### src/rtl/rssb_core_if.sv
// Memory bus between the RSSB core and its mem_data unified ROM/RAM.
// The core drives address, write data and write enable. The memory
// returns combinational read data for the current address.
interface rssb_core_if #(
    parameter int WIDTH = 8
);
    logic [WIDTH-1:0] mem_addr;
    logic [WIDTH-1:0] mem_wdata;
    logic             mem_write;
    logic [WIDTH-1:0] mem_rdata;

    modport master (
        output mem_addr,
        output mem_wdata,
        output mem_write,
        input  mem_rdata
    );

    modport slave (
        input  mem_addr,
        input  mem_wdata,
        input  mem_write,
        output mem_rdata
    );
endinterface

### src/rtl/rssb_core.sv
// RSSB (reverse-subtract, skip-if-borrow) one-instruction machine.
// Each instruction takes three cycles: FETCH the operand address from the
// program, READ the addressed word, then EXEC acc <= mem[a] - acc with a
// write-back to RAM and a PC skip on borrow. The upper half of the address
// space is ROM and is never written. Bus outputs depend only on state and
// registers, so the combinational read path of mem_data cannot form a loop.
module rssb_core #(
    parameter int WIDTH     = 8,
    parameter int HALT_ADDR = 0,
    parameter int OUT_ADDR  = 1
) (
    input  logic             clk,
    input  logic             rst,
    rssb_core_if.master      mem,
    output logic [WIDTH-1:0] acc,
    output logic [WIDTH-1:0] pc,
    output logic             halted,
    output logic [WIDTH-1:0] out_data,
    output logic             out_strobe
);

    localparam logic [WIDTH-1:0] PC_RESET = {1'b1, {(WIDTH-1){1'b0}}};
    localparam logic [WIDTH-1:0] HALT_W   = WIDTH'(HALT_ADDR);
    localparam logic [WIDTH-1:0] OUT_W    = WIDTH'(OUT_ADDR);
    localparam logic [WIDTH-1:0] ONE      = WIDTH'(1);

    typedef enum logic [1:0] {
        FETCH,
        READ,
        EXEC,
        HALT
    } state_t;

    state_t           state;
    state_t           state_next;
    logic [WIDTH-1:0] ar;
    logic [WIDTH-1:0] mdr;
    logic [WIDTH-1:0] diff;
    logic             borrow;
    logic             ram_target;

    assign diff       = mdr - acc;
    assign borrow     = (mdr < acc);
    assign ram_target = ~ar[WIDTH-1];
    assign halted     = (state == HALT);

    // State register; reset drops straight to FETCH so any pending write
    // enable is removed without waiting for a clock.
    always_ff @(posedge clk or negedge rst) begin
        if (!rst) begin
            state <= FETCH;
        end else begin
            state <= state_next;
        end
    end

    // Next-state selection and bus drive for the current state.
    always_comb begin
        state_next    = state;
        mem.mem_addr  = pc;
        mem.mem_wdata = diff;
        mem.mem_write = 1'b0;
        case (state)
            FETCH: begin
                if (mem.mem_rdata == HALT_W) begin
                    state_next = HALT;
                end else begin
                    state_next = READ;
                end
            end
            READ: begin
                mem.mem_addr = ar;
                state_next   = EXEC;
            end
            EXEC: begin
                mem.mem_addr  = ar;
                mem.mem_write = ram_target;
                state_next    = FETCH;
            end
            default: begin
                state_next = HALT;
            end
        endcase
    end

    // Architectural registers: operand latch, data latch, accumulator,
    // program counter and the memory-mapped output port.
    always_ff @(posedge clk or negedge rst) begin
        if (!rst) begin
            pc         <= PC_RESET;
            acc        <= '0;
            ar         <= '0;
            mdr        <= '0;
            out_data   <= '0;
            out_strobe <= 1'b0;
        end else begin
            out_strobe <= 1'b0;
            case (state)
                FETCH: begin
                    if (mem.mem_rdata != HALT_W) begin
                        ar <= mem.mem_rdata;
                    end
                end
                READ: begin
                    mdr <= mem.mem_rdata;
                end
                EXEC: begin
                    acc <= diff;
                    pc  <= pc + ONE + WIDTH'(borrow);
                    if (ram_target && (ar == OUT_W)) begin
                        out_data   <= diff;
                        out_strobe <= 1'b1;
                    end
                end
                default: begin
                end
            endcase
        end
    end

endmodule

### src/flat_wrapper.sv
// flat-port wrapper written by rule: the top's interface ports become plain ports
module rssb_core_flat 
#(
    parameter int WIDTH     = 8,
    parameter int HALT_ADDR = 0,
    parameter int OUT_ADDR  = 1
)
  (clk, rst, acc, pc, halted, out_data, out_strobe, mem_mem_addr, mem_mem_wdata, mem_mem_write, mem_mem_rdata);
  rssb_core_if #(.WIDTH(WIDTH)) mem_i ();
  input  logic clk;
  input  logic rst;
  output logic [WIDTH-1:0] acc;
  output logic [WIDTH-1:0] pc;
  output logic halted;
  output logic [WIDTH-1:0] out_data;
  output logic out_strobe;
  output wire logic [$bits(mem_i.mem_addr)-1:0] mem_mem_addr;
  output wire logic [$bits(mem_i.mem_wdata)-1:0] mem_mem_wdata;
  output wire logic [$bits(mem_i.mem_write)-1:0] mem_mem_write;
  input wire logic [$bits(mem_i.mem_rdata)-1:0] mem_mem_rdata;
  assign mem_mem_addr = mem_i.mem_addr;
  assign mem_mem_wdata = mem_i.mem_wdata;
  assign mem_mem_write = mem_i.mem_write;
  assign mem_i.mem_rdata = mem_mem_rdata;
  rssb_core #(.WIDTH(WIDTH), .HALT_ADDR(HALT_ADDR), .OUT_ADDR(OUT_ADDR)) u_core (.clk(clk), .rst(rst), .mem(mem_i), .acc(acc), .pc(pc), .halted(halted), .out_data(out_data), .out_strobe(out_strobe));
endmodule
### config.mk
export PLATFORM = asap7
export DESIGN_NAME = rssb_core_flat
export DESIGN_NICKNAME = d
export VERILOG_FILES = /design/src/rtl/rssb_core_if.sv /design/src/rtl/rssb_core.sv /design/src/flat_wrapper.sv
export SDC_FILE = /design/constraint.sdc
export NUM_CORES = 1
export LEC_CHECK = 0
export BUFFER_PORTS_ARGS = -buffer_cell BUFx2_ASAP7_75t_R
export CAP_MARGIN = 10
export CORE_MARGIN = 1
export CORE_UTILIZATION = 51
export CORNER = WC
export CTS_CLUSTER_DIAMETER = 15
export DETAILED_ROUTE_END_ITERATION = 6
export PLACE_DENSITY_LB_ADDON = 0.12
export SYNTH_ARGS = -nofsm -noshare
export SYNTH_HDL_FRONTEND = slang
export SYNTH_SLANG_ARGS = --single-unit
### constraint.sdc
# times in ps, capacitances in fF
create_clock -name clk -period 460 [get_ports clk]
set_input_delay 0 -clock clk [delete_from_list [all_inputs] [get_ports clk]]
set_output_delay 0 -clock clk [all_outputs]
set_load 3 [all_outputs]
==> results of run 1 <==
## metrics by stage
stage	instances	worst slack, ps
2_1_floorplan	282	-59.5
3_3_place_gp	402	-26.4
3_5_place_dp	402	-32.8
4_1_cts	451	-94.5
5_1_grt	460	-114
6_report	460	-93.0
## repair_timing
action | in CTS | in global routing
pin swaps | 16 | 7
hold endpoints to repair | 48 | 2
setup buffers | 11 | 7
resized for setup | 17 | 10
gates cloned | 0 | 1
setup endpoints to repair | 23 | 31
hold buffers | 30 | 2
## state kept, by name (all words and copies together), names as in the netlist
name,flops
u_core.acc,8
u_core.ar,8
u_core.mdr,8
u_core.out_data,8
u_core.out_strobe,1
u_core.pc,8
u_core.state,2
## routing by layer
metal / GRT usage / wire [um] / vias to the layer above
M7: 0 / 0 / -
M6: 0 / 0 / 0
M5: 0.0241 / 22 / 0
M4: 0.0236 / 80 / 37
M3: 0.180 / 385 / 167
M2: 0.203 / 293 / 1511
M1: - / - / 1053
## worst paths after layout
path	end	slack [ps]	cells past startpoint
setup reg to reg	u_core.acc[7]	-77	12
hold / removal	u_core.state[1]	15	5
setup / recovery	mem_mem_wdata[7]	-93	10
hold reg to reg	u_core.pc[7]	107	2
max in group asynchronous	u_core.acc[2]	332	6
min in group asynchronous	u_core.pc[7]	17	6
## final cells by class
type	instances	share of cell area
Clock buffer	7	0.0153
Clock inverter	1	0.00150
Inverter	38	0.0355
Multi-Input combinational cell	150	0.347
Sequential cell	43	0.336
Tap cell	60	0.0361
Tie cell	43	0.0388
Timing Repair Buffer	118	0.190
## power by group through the flow
| stage | registers, uW | logic, uW | clock network (uW) |
|---|---|---|---|
| floorplan | 166 | 354 | 0 |
| global placement | 169 | 461 | 0 |
| detailed placement | 170 | 464 | 0 |
| CTS | 168 | 534 | 49.8 |
| global route | 170 | 583 | 52.5 |
| finish | 168 | 560 | 50.2 |
## Yosys cell counts (all sizes together)
cell       instances
AND2               7
AND3              11
AND5               1
AO21              23
AO211              1
AO22               2
AO221              2
AO31               2
BUF                9
DFFASRHQN         43
FA                 2
INV               38
MAJ                4
NAND2             26
NAND3              2
NOR2               1
OA21              32
OA211              2
OAI21              5
OR3                5
OR4                2
OR5                2
TIEHI              1
XNOR2             14
XOR2               3
## cells by family (layout without fill, tap and decap cells)
family	count (synthesis)	after routing	synth area share
adder cells (fa/ha/maj)	6	6	0.0265
XOR/XNOR	17	17	0.0787
buffers and inverters	47	164	0.0688
flip-flops	43	43	0.463
other	1	43	0.00124
AO/OA/AOI/OAI	69	69	0.209
AND/OR/NAND/NOR	57	58	0.153
## tightest hold or removal path, stage by stage
cell and delay, ps:
BUFx2 19, BUFx2 25, OR4x1 21, OR5x1 44, OAI21x1 19
==> reports/qor.txt, run 1 <==
Worst-path clk slew: 63 ps
Leak: 0.468 uW
CP Buf/Inv Count: 3
Final setup viols: 21
Switching Fraction: 0.421
Worst R2R Start: u_core.acc[0]
Fill cell count: 361
Critical path required time: 460 ps
Layout cell share with drive strength beyond 1: 0.493
Remaining DRCs: 0
Final Skew: 9.60 ps
Worst-margin pin slew: 200 ps
Clock sinks: 43
CP dominant cell by count: FAx1
Synth area leader: DFFASRHQNx1
Core Rows: 30
Area Overhead vs Synth: 37.8%
Detail Placement HPWL: 550 um
Starting Density: 0.526
Vias in the first global route: 2552
Hold_sp: mem_mem_rdata[7]
Seq/Total Area, Yosys: 0.463
Area after DPL: 43.2 um2
Deepest clock path buffer count: 2
Hold Fails Final Rpt: 0
CTS buffer count: 5
Minimum clock period: 553 ps
Mapped Cells: 240
Sequential share of power: 0.215
All-Layer GR Usage: 0.0884
CP Launch Type: flip-flop
Failing checks: negative setup slack
Most frequent cells in the layout: 105 x BUFx2, 43 x DFFASRHQNx1, 43 x TIEHIx1, 34 x INVx1, 32 x OA21x2
Kind of cell adding the most delay to the critical path: adder cells
Net switching power: 327 uW
Peak VDD IR: 4.34 mV
Drt pass-1 iters: 3
Clk pwr share: 0.065
Critical path's slowest cell: DFFASRHQNx1
Final Power: 778 uW
Combinational Power Share: 0.720
Grt total ovfl: 0
Top cell type's share of synthesized area: 0.463
Syn. warnings: 1
Global-route wire length before repair: 1220 um
Crit path max fanout: 2
HP Class: input pin to flip-flop
Drt total wl: 781 um
I/O Pins: 53
Worst hold margin: 14.6 ps
# diodes: 0
Clock latency on the worst-skew pair: 83 ps
Min setup slack post-route: -93.0 ps
Worst path max stage delay: 111 ps
Unrepaired setup endpoints after global routing: true
Final antenna-violating net count: 0
Combined area of the multi-input logic cells: 16.8 um2
CP Capture Type: output port
Yosys reg bits: 43
H-tree Lvls: 2
P_int: 450 uW
Most common cell after layout, fill and taps aside: BUFx2
Die area: 106 um2
Die Y: 10.3 um
CP startpoint: u_core.acc[0]
Root Buffer: BUFx2
Crit path cell chain: INVx2 -> AND2x4 -> FAx1 -> INVx1 -> FAx1 -> MAJx2 -> AO221x1 -> NAND2x1 -> XNOR2x2 -> BUFx6f
Netlist cell types: 29
Rel. slew slack: 0.375
Critical Path AT: 553 ps
Placer congestion estimate: 0.542
Drt wl/cell: 1.70 um
Core area: 66.9 um2
Outcome: finished, violations left
Util after Layout: 0.725
Synthesized area per cell: 0.147 um2
DR vias: 2768
Fmax: 1.81 GHz
Post-route setup TNS: -995 ps
Slew Limit Fails: 0
WS Path Type: flip-flop to output port
Fin nets: 411
Reg area: 16.3 um2
Largest net degree at the start of global routing: 31
Cell area after layout: 48.5 um2
Pwr dens: 16000 mW/mm2
Post-Syn Area: 35.2 um2
Maxcap violations: 0
Die W: 10.3 um
Buffers on Ports: 52
Vias/cell: 6.02
Ranking of synthesized cells by area: DFFASRHQNx1 46%, OA21x2 9.3%, NAND2x1 6.5%, AO21x1 5.7%, XNOR2x2 5.0%
Final period util: 1.20
CTS tree: done
Initial DRC count: 62
(Power assumes the default switching activity.)
==> run 2, diff against run 1 <==
CORE_ASPECT_RATIO = 1.2   (was not set)
REMOVE_ABC_BUFFERS = 1   (was not set)
==> reports/qor.txt, run 2 (synthesized netlist as in run 1, its figures left out) <==
Outcome: finished, violations left
Failing checks: negative setup slack
Clock latency on the worst-skew pair: 82 ps (about the same)
Critical path required time: 460 ps (about the same)
Peak VDD IR: 3.65 mV (-16%)
Slew Limit Fails: 0 (unchanged)
Rel. slew slack: 0.325 (-0.0497)
Die area: 106 um2 (+0.13%)
Detail Placement HPWL: 532 um (-3.3%)
Post-route setup TNS: -1165 ps (-171 ps)
Layout cell share with drive strength beyond 1: 0.479 (-0.0139)
WS Path Type: flip-flop to output port
Final setup viols: 22 (+4.8%)
Starting Density: 0.526 (about the same)
Min setup slack post-route: -99.2 ps (-6.15 ps)
Final Skew: 9.26 ps (-0.342 ps)
Buffers on Ports: 52 (unchanged)
Core Rows: 33 (+10%)
DR vias: 2741 (-0.98%)
Area Overhead vs Synth: 36.0%
Die W: 9.58 um (-7.0%)
Vias/cell: 5.92 (-1.6%)
Combined area of the multi-input logic cells: 16.5 um2 (-1.9%)
Minimum clock period: 559 ps (+6.15 ps)
Deepest clock path buffer count: 2 (unchanged)
Initial DRC count: 27 (-56%)
M4 WL: 61 um (-24%)
Most frequent cells in the layout: 112 x BUFx2, 43 x DFFASRHQNx1, 43 x TIEHIx1, 36 x INVx1, 32 x OA21x2
Fin nets: 408 (-0.73%)
Die Y: 11.1 um (+7.7%)
Worst-margin pin slew: 216 ps (+15.9 ps)
CP Capture Type: output port
Vias in the first global route: 2596 (+1.7%)
Maxcap violations: 0 (unchanged)
M2 WL: 248 um (-15%)
Placer congestion estimate: 0.552 (+1.8%)
Final antenna-violating net count: 0 (unchanged)
All-Layer GR Usage: 0.0918 (+0.00335)
Core area: 66.9 um2 (about the same)
Final Power: 750 uW (-3.6%)
Remaining DRCs: 0 (unchanged)
CTS buffer count: 5 (unchanged)
Worst-path clk slew: 62 ps (about the same)
Unrepaired setup endpoints after global routing: true
R2r worst-path depth: 12 (unchanged)
Reg area: 16.3 um2 (unchanged)
Hold Fails Final Rpt: 0 (unchanged)
Pwr dens: 15700 mW/mm2 (-2.3%)
Leak: 0.454 uW (-3.1%)
# diodes: 0 (unchanged)
Drt total wl: 758 um (-2.9%)
CTS tree: done
Global-route wire length before repair: 1220 um (+0.49%)
CP Launch Type: flip-flop
Util after Layout: 0.716 (-0.00912)
Drt pass-1 iters: 4 (+1)
Flop2flop setup slack: -86 ps (-9 ps)
CP startpoint: u_core.acc[0]
Clock sinks: 43 (unchanged)
Fmax: 1.79 GHz (-1.1%)
M3 routed WL: 413 um (+7.3%)
Critical Path AT: 559 ps (+6 ps)
Drt wl/cell: 1.64 um (-3.6%)
Fill cell count: 381 (+5.5%)
Largest net degree at the start of global routing: 33 (+6.5%)
Grt total ovfl: 0 (unchanged)
I/O Pins: 53 (unchanged)
HP Class: input pin to async pin
Root Buffer: BUFx2
Final period util: 1.22 (+0.0134)
Crit path max fanout: 2 (unchanged)
H-tree Lvls: 2 (unchanged)
RR Endpoint: u_core.acc[7]
Most common cell after layout, fill and taps aside: BUFx2
Worst R2R Start: u_core.acc[0]
==> run 2: changes by cell type in the layout (fill, tap and decap cells not counted), moves of 2 or more <==
cell,before,now
BUFx2,105,112
INVx2,4,2
BUFx3,12,7
NAND2x2,4,1
INVx1,34,36
NAND2x1,23,25
BUFx6f,6,4
==> run 2: repair_timing <==
item                                    CTS  global route
pin swaps                                12             4
hold buffers                             31             1
endpoints found under the setup margin   28            24
gates resized for setup                  15             2
hold endpoints to repair                 50             1
setup buffers                            10             4
==> run 2: metal layers <==
| layer | vias up | track usage | share of wire |
|---|---|---|---|
| M7 | - | 0 | 0 |
| M6 | 0 | 0 | 0 |
| M5 | 0 | 0.0334 | 0.046 |
| M4 | 41 | 0.0233 | 0.080 |
| M3 | 156 | 0.199 | 0.54 |
| M2 | 1497 | 0.191 | 0.33 |
| M1 | 1047 | - | - |
==> run 2: worst max-delay path: stages, from the launching register on <==
cell and delay [ps]:
DFFASRHQNx1 105, INVx1 25, AND2x2 37, FAx1 29, INVx1 31, FAx1 35
MAJx2 52, AO221x1 48, NAND2x1 25, XNOR2x2 61, BUFx6f 29
==> run 2: cell type report <==
class,instances,share of cell area
Sequential cell,43,0.341
Timing Repair Buffer,116,0.185
Tap cell,66,0.0402
Multi-Input combinational cell,149,0.345
Tie cell,43,0.0393
Clock buffer,8,0.0149
Inverter,38,0.0353
==> run 2: metrics by stage <==
| stage | worst slack, ps | hold WS, ps | instance area, um2 | instances |
|---|---|---|---|---|
| 4_1_cts | -97.7 | 0.210 | 47.7 | 461 |
| 6_report | -99.2 | 13.9 | 47.9 | 463 |
| 3_5_place_dp | -40.5 | 45.3 | 43.6 | 412 |
| 2_1_floorplan | -76.2 | -42.8 | 36.3 | 273 |
| 5_1_grt | -125 | 9.98 | 47.9 | 463 |
| 3_3_place_gp | -29.2 | 44.8 | 43.6 | 412 |
==> run 2: power breakdown <==
group | switching, uW | internal, uW | leakage (uW)
registers | 32.2 | 134 | 0.102
clock network | 27.0 | 19.1 | 0.0108
logic | 257 | 281 | 0.341
total | 316 | 434 | 0.454
==> run 2: worst max-delay path by stage <==
stage,end,slack [ps]
2_1_floorplan,u_core.out_data[7],-76
3_5_place_dp,u_core.out_data[7],-40
3_3_place_gp,u_core.out_data[7],-29
4_1_cts,mem_mem_wdata[7],-98
6_report,mem_mem_wdata[7],-99
5_1_grt,mem_mem_wdata[7],-125
==> run 3, diff against run 2 <==
CORE_UTILIZATION = 60   (was 51)
SETUP_SLACK_MARGIN = 20.0   (was not set)
clock period = 700 ps   (was 460 ps; I/O delays follow)
==> reports/qor.txt, run 3 (synthesized netlist as in run 1, its figures left out) <==
CP dominant cell by count: NAND2x1
Die area: 93.4 um2 (-12%)
Leak: 0.410 uW (-9.5%)
CTS buffer count: 5 (unchanged)
Worst path max stage delay: 176 ps (+71 ps)
Largest net degree at the start of global routing: 27 (-18%)
HP Class: input pin to flip-flop
Layout cell share with drive strength beyond 1: 0.430 (-0.0485)
Final setup viols: 0 (-100%)
Core area: 56.0 um2 (-16%)
Detail Placement HPWL: 527 um (-0.86%)
DR vias: 2654 (-3.2%)
Fill cell count: 282 (-26%)
Util after Layout: 0.803 (+0.0876)
Combinational Power Share: 0.666 (-0.051)
Clk pwr share: 0.072 (+0.010)
Outcome: finished, final reports clean
Clock latency on the worst-skew pair: 82 ps (about the same)
Crit path max fanout: 16 (+14)
Pre-CTS WS: 182 ps (+222 ps)
Critical path's slowest cell: DFFASRHQNx1
Sequential share of power: 0.262 (+0.041)
Hold Fails Final Rpt: 0 (unchanged)
Core Rows: 30 (-9.1%)
Buffers on Ports: 52 (unchanged)
Starting Density: 0.629 (+0.102)
Vias in the first global route: 2436 (-6.2%)
Fmax: 1.62 GHz
Final antenna-violating net count: 0 (unchanged)
Post-route setup TNS: 0 ps (+1165 ps)
CP Capture Type: output port
Drt total wl: 725 um (-4.4%)
CP Buf/Inv Count: 1 (-2)
H-tree Lvls: 2 (unchanged)
Minimum clock period: 616 ps
Rel. slew slack: 0.278 (-0.0476)
Die Y: 10.4 um (-6.4%)
Reg area: 16.3 um2 (unchanged)
Global-route wire length before repair: 1140 um (-6.6%)
CP Launch Type: flip-flop
Critical Path AT: 616 ps (+57 ps)
Crit path cell chain: NAND2x1 -> NAND2x1 -> NAND2x1 -> OA21x2 -> BUFx2
Final period util: 0.880
Worst-margin pin slew: 231 ps (+15.2 ps)
Clock sinks: 43 (unchanged)
CTS tree: done
Cell area after layout: 45.0 um2 (-6.0%)
Worst hold margin: 18.5 ps (+4.66 ps)
Min setup slack post-route: 84.2 ps (+183 ps)
Vias/cell: 6.24 (+5.5%)
Maxcap violations: 0 (unchanged)
Peak VDD IR: 2.68 mV (-26%)
All-Layer GR Usage: 0.0963 (+0.00451)
Worst-path clk slew: 56 ps (-6 ps)
WS Path Type: flip-flop to output port
Unrepaired setup endpoints after global routing: false
# Post-CTS Setup Buffers: 0 (-10)
Slew Limit Fails: 0 (unchanged)
P_int: 243 uW (-44%)
Fin nets: 376 (-7.8%)
Kind of cell adding the most delay to the critical path: simple AND/OR/NAND/NOR gates
Initial DRC count: 61 (+130%)
Drt wl/cell: 1.71 um (+4.2%)
Critical path required time: 700 ps (+240 ps)
Grt total ovfl: 0 (unchanged)
I/O Pins: 53 (unchanged)
Die W: 8.99 um (-6.2%)
Combined area of the multi-input logic cells: 16.4 um2 (-0.35%)
Area Overhead vs Synth: 27.8%
Pwr dens: 9800 mW/mm2 (-37%)
Final Skew: 7.76 ps (-1.50 ps)
Switching Fraction: 0.447 (+0.0257)
Placer congestion estimate: 0.543 (-1.5%)
Area after DPL: 42.1 um2 (-3.4%)
Most frequent cells in the layout: 90 x BUFx2, 43 x DFFASRHQNx1, 43 x TIEHIx1, 36 x INVx1, 32 x OA21x2
Remaining DRCs: 0 (unchanged)
Most common cell after layout, fill and taps aside: BUFx2
Drt pass-1 iters: 4 (unchanged)
Net switching power: 197 uW (-38%)
# diodes: 0 (unchanged)
Root Buffer: BUFx2
Deepest clock path buffer count: 2 (unchanged)
## run 3: what timing repair did
action | in CTS | in global routing
hold endpoints to repair | 34 | 6
gates resized for setup | 0 | 0
hold buffers | 24 | 5
## run 3: power groups by stage
stage / clock network [uW] / registers [uW] / logic [uW]
final: 31.8 / 115 / 294
after global routing: 33.2 / 117 / 306
after CTS: 31.9 / 115 / 293
after detailed placement: 0 / 116 / 287
after global placement: 0 / 116 / 285
after floorplan: 0 / 114 / 220
## run 3: cell type report
class | count | area share
multi-input cells | 149 | 0.365
flip-flops and latches | 43 | 0.363
repair buffers | 84 | 0.136
tie cells | 43 | 0.0418
well taps | 60 | 0.0389
inverters | 38 | 0.0376
clock buffers | 8 | 0.0175
## run 3: tightest hold or removal path, stage by stage
cell and delay [ps]:
BUFx2 23, BUFx2 27, BUFx2 29, AND3x1 26, AO21x1 27
## run 3: metrics by stage
stage,power [uW],std cells
detailed placement,404,388
CTS,439,420
floorplan,334,273
global route,457,425
global placement,401,388
finish,441,425
## run 3: final timing paths
kind                             startpoint              end  cells past startpoint  slack, ps
max in group asynchronous               rst     u_core.pc[7]                      5        605
min                        mem_mem_rdata[3]    u_core.mdr[3]                      5         19
max reg2reg                 u_core.state[0]     u_core.pc[7]                      5        170
max                         u_core.state[0]  mem_mem_addr[7]                      5         84
min reg2reg                    u_core.pc[7]     u_core.pc[7]                      2        103
min in group asynchronous               rst     u_core.ar[6]                      5         21
## run 3: routing by layer
layer	global-route usage	routed length, um
M7	0	0
M3	0.208	399
M5	0.0303	26
M6	0	0
M2	0.200	231
M4	0.0286	67
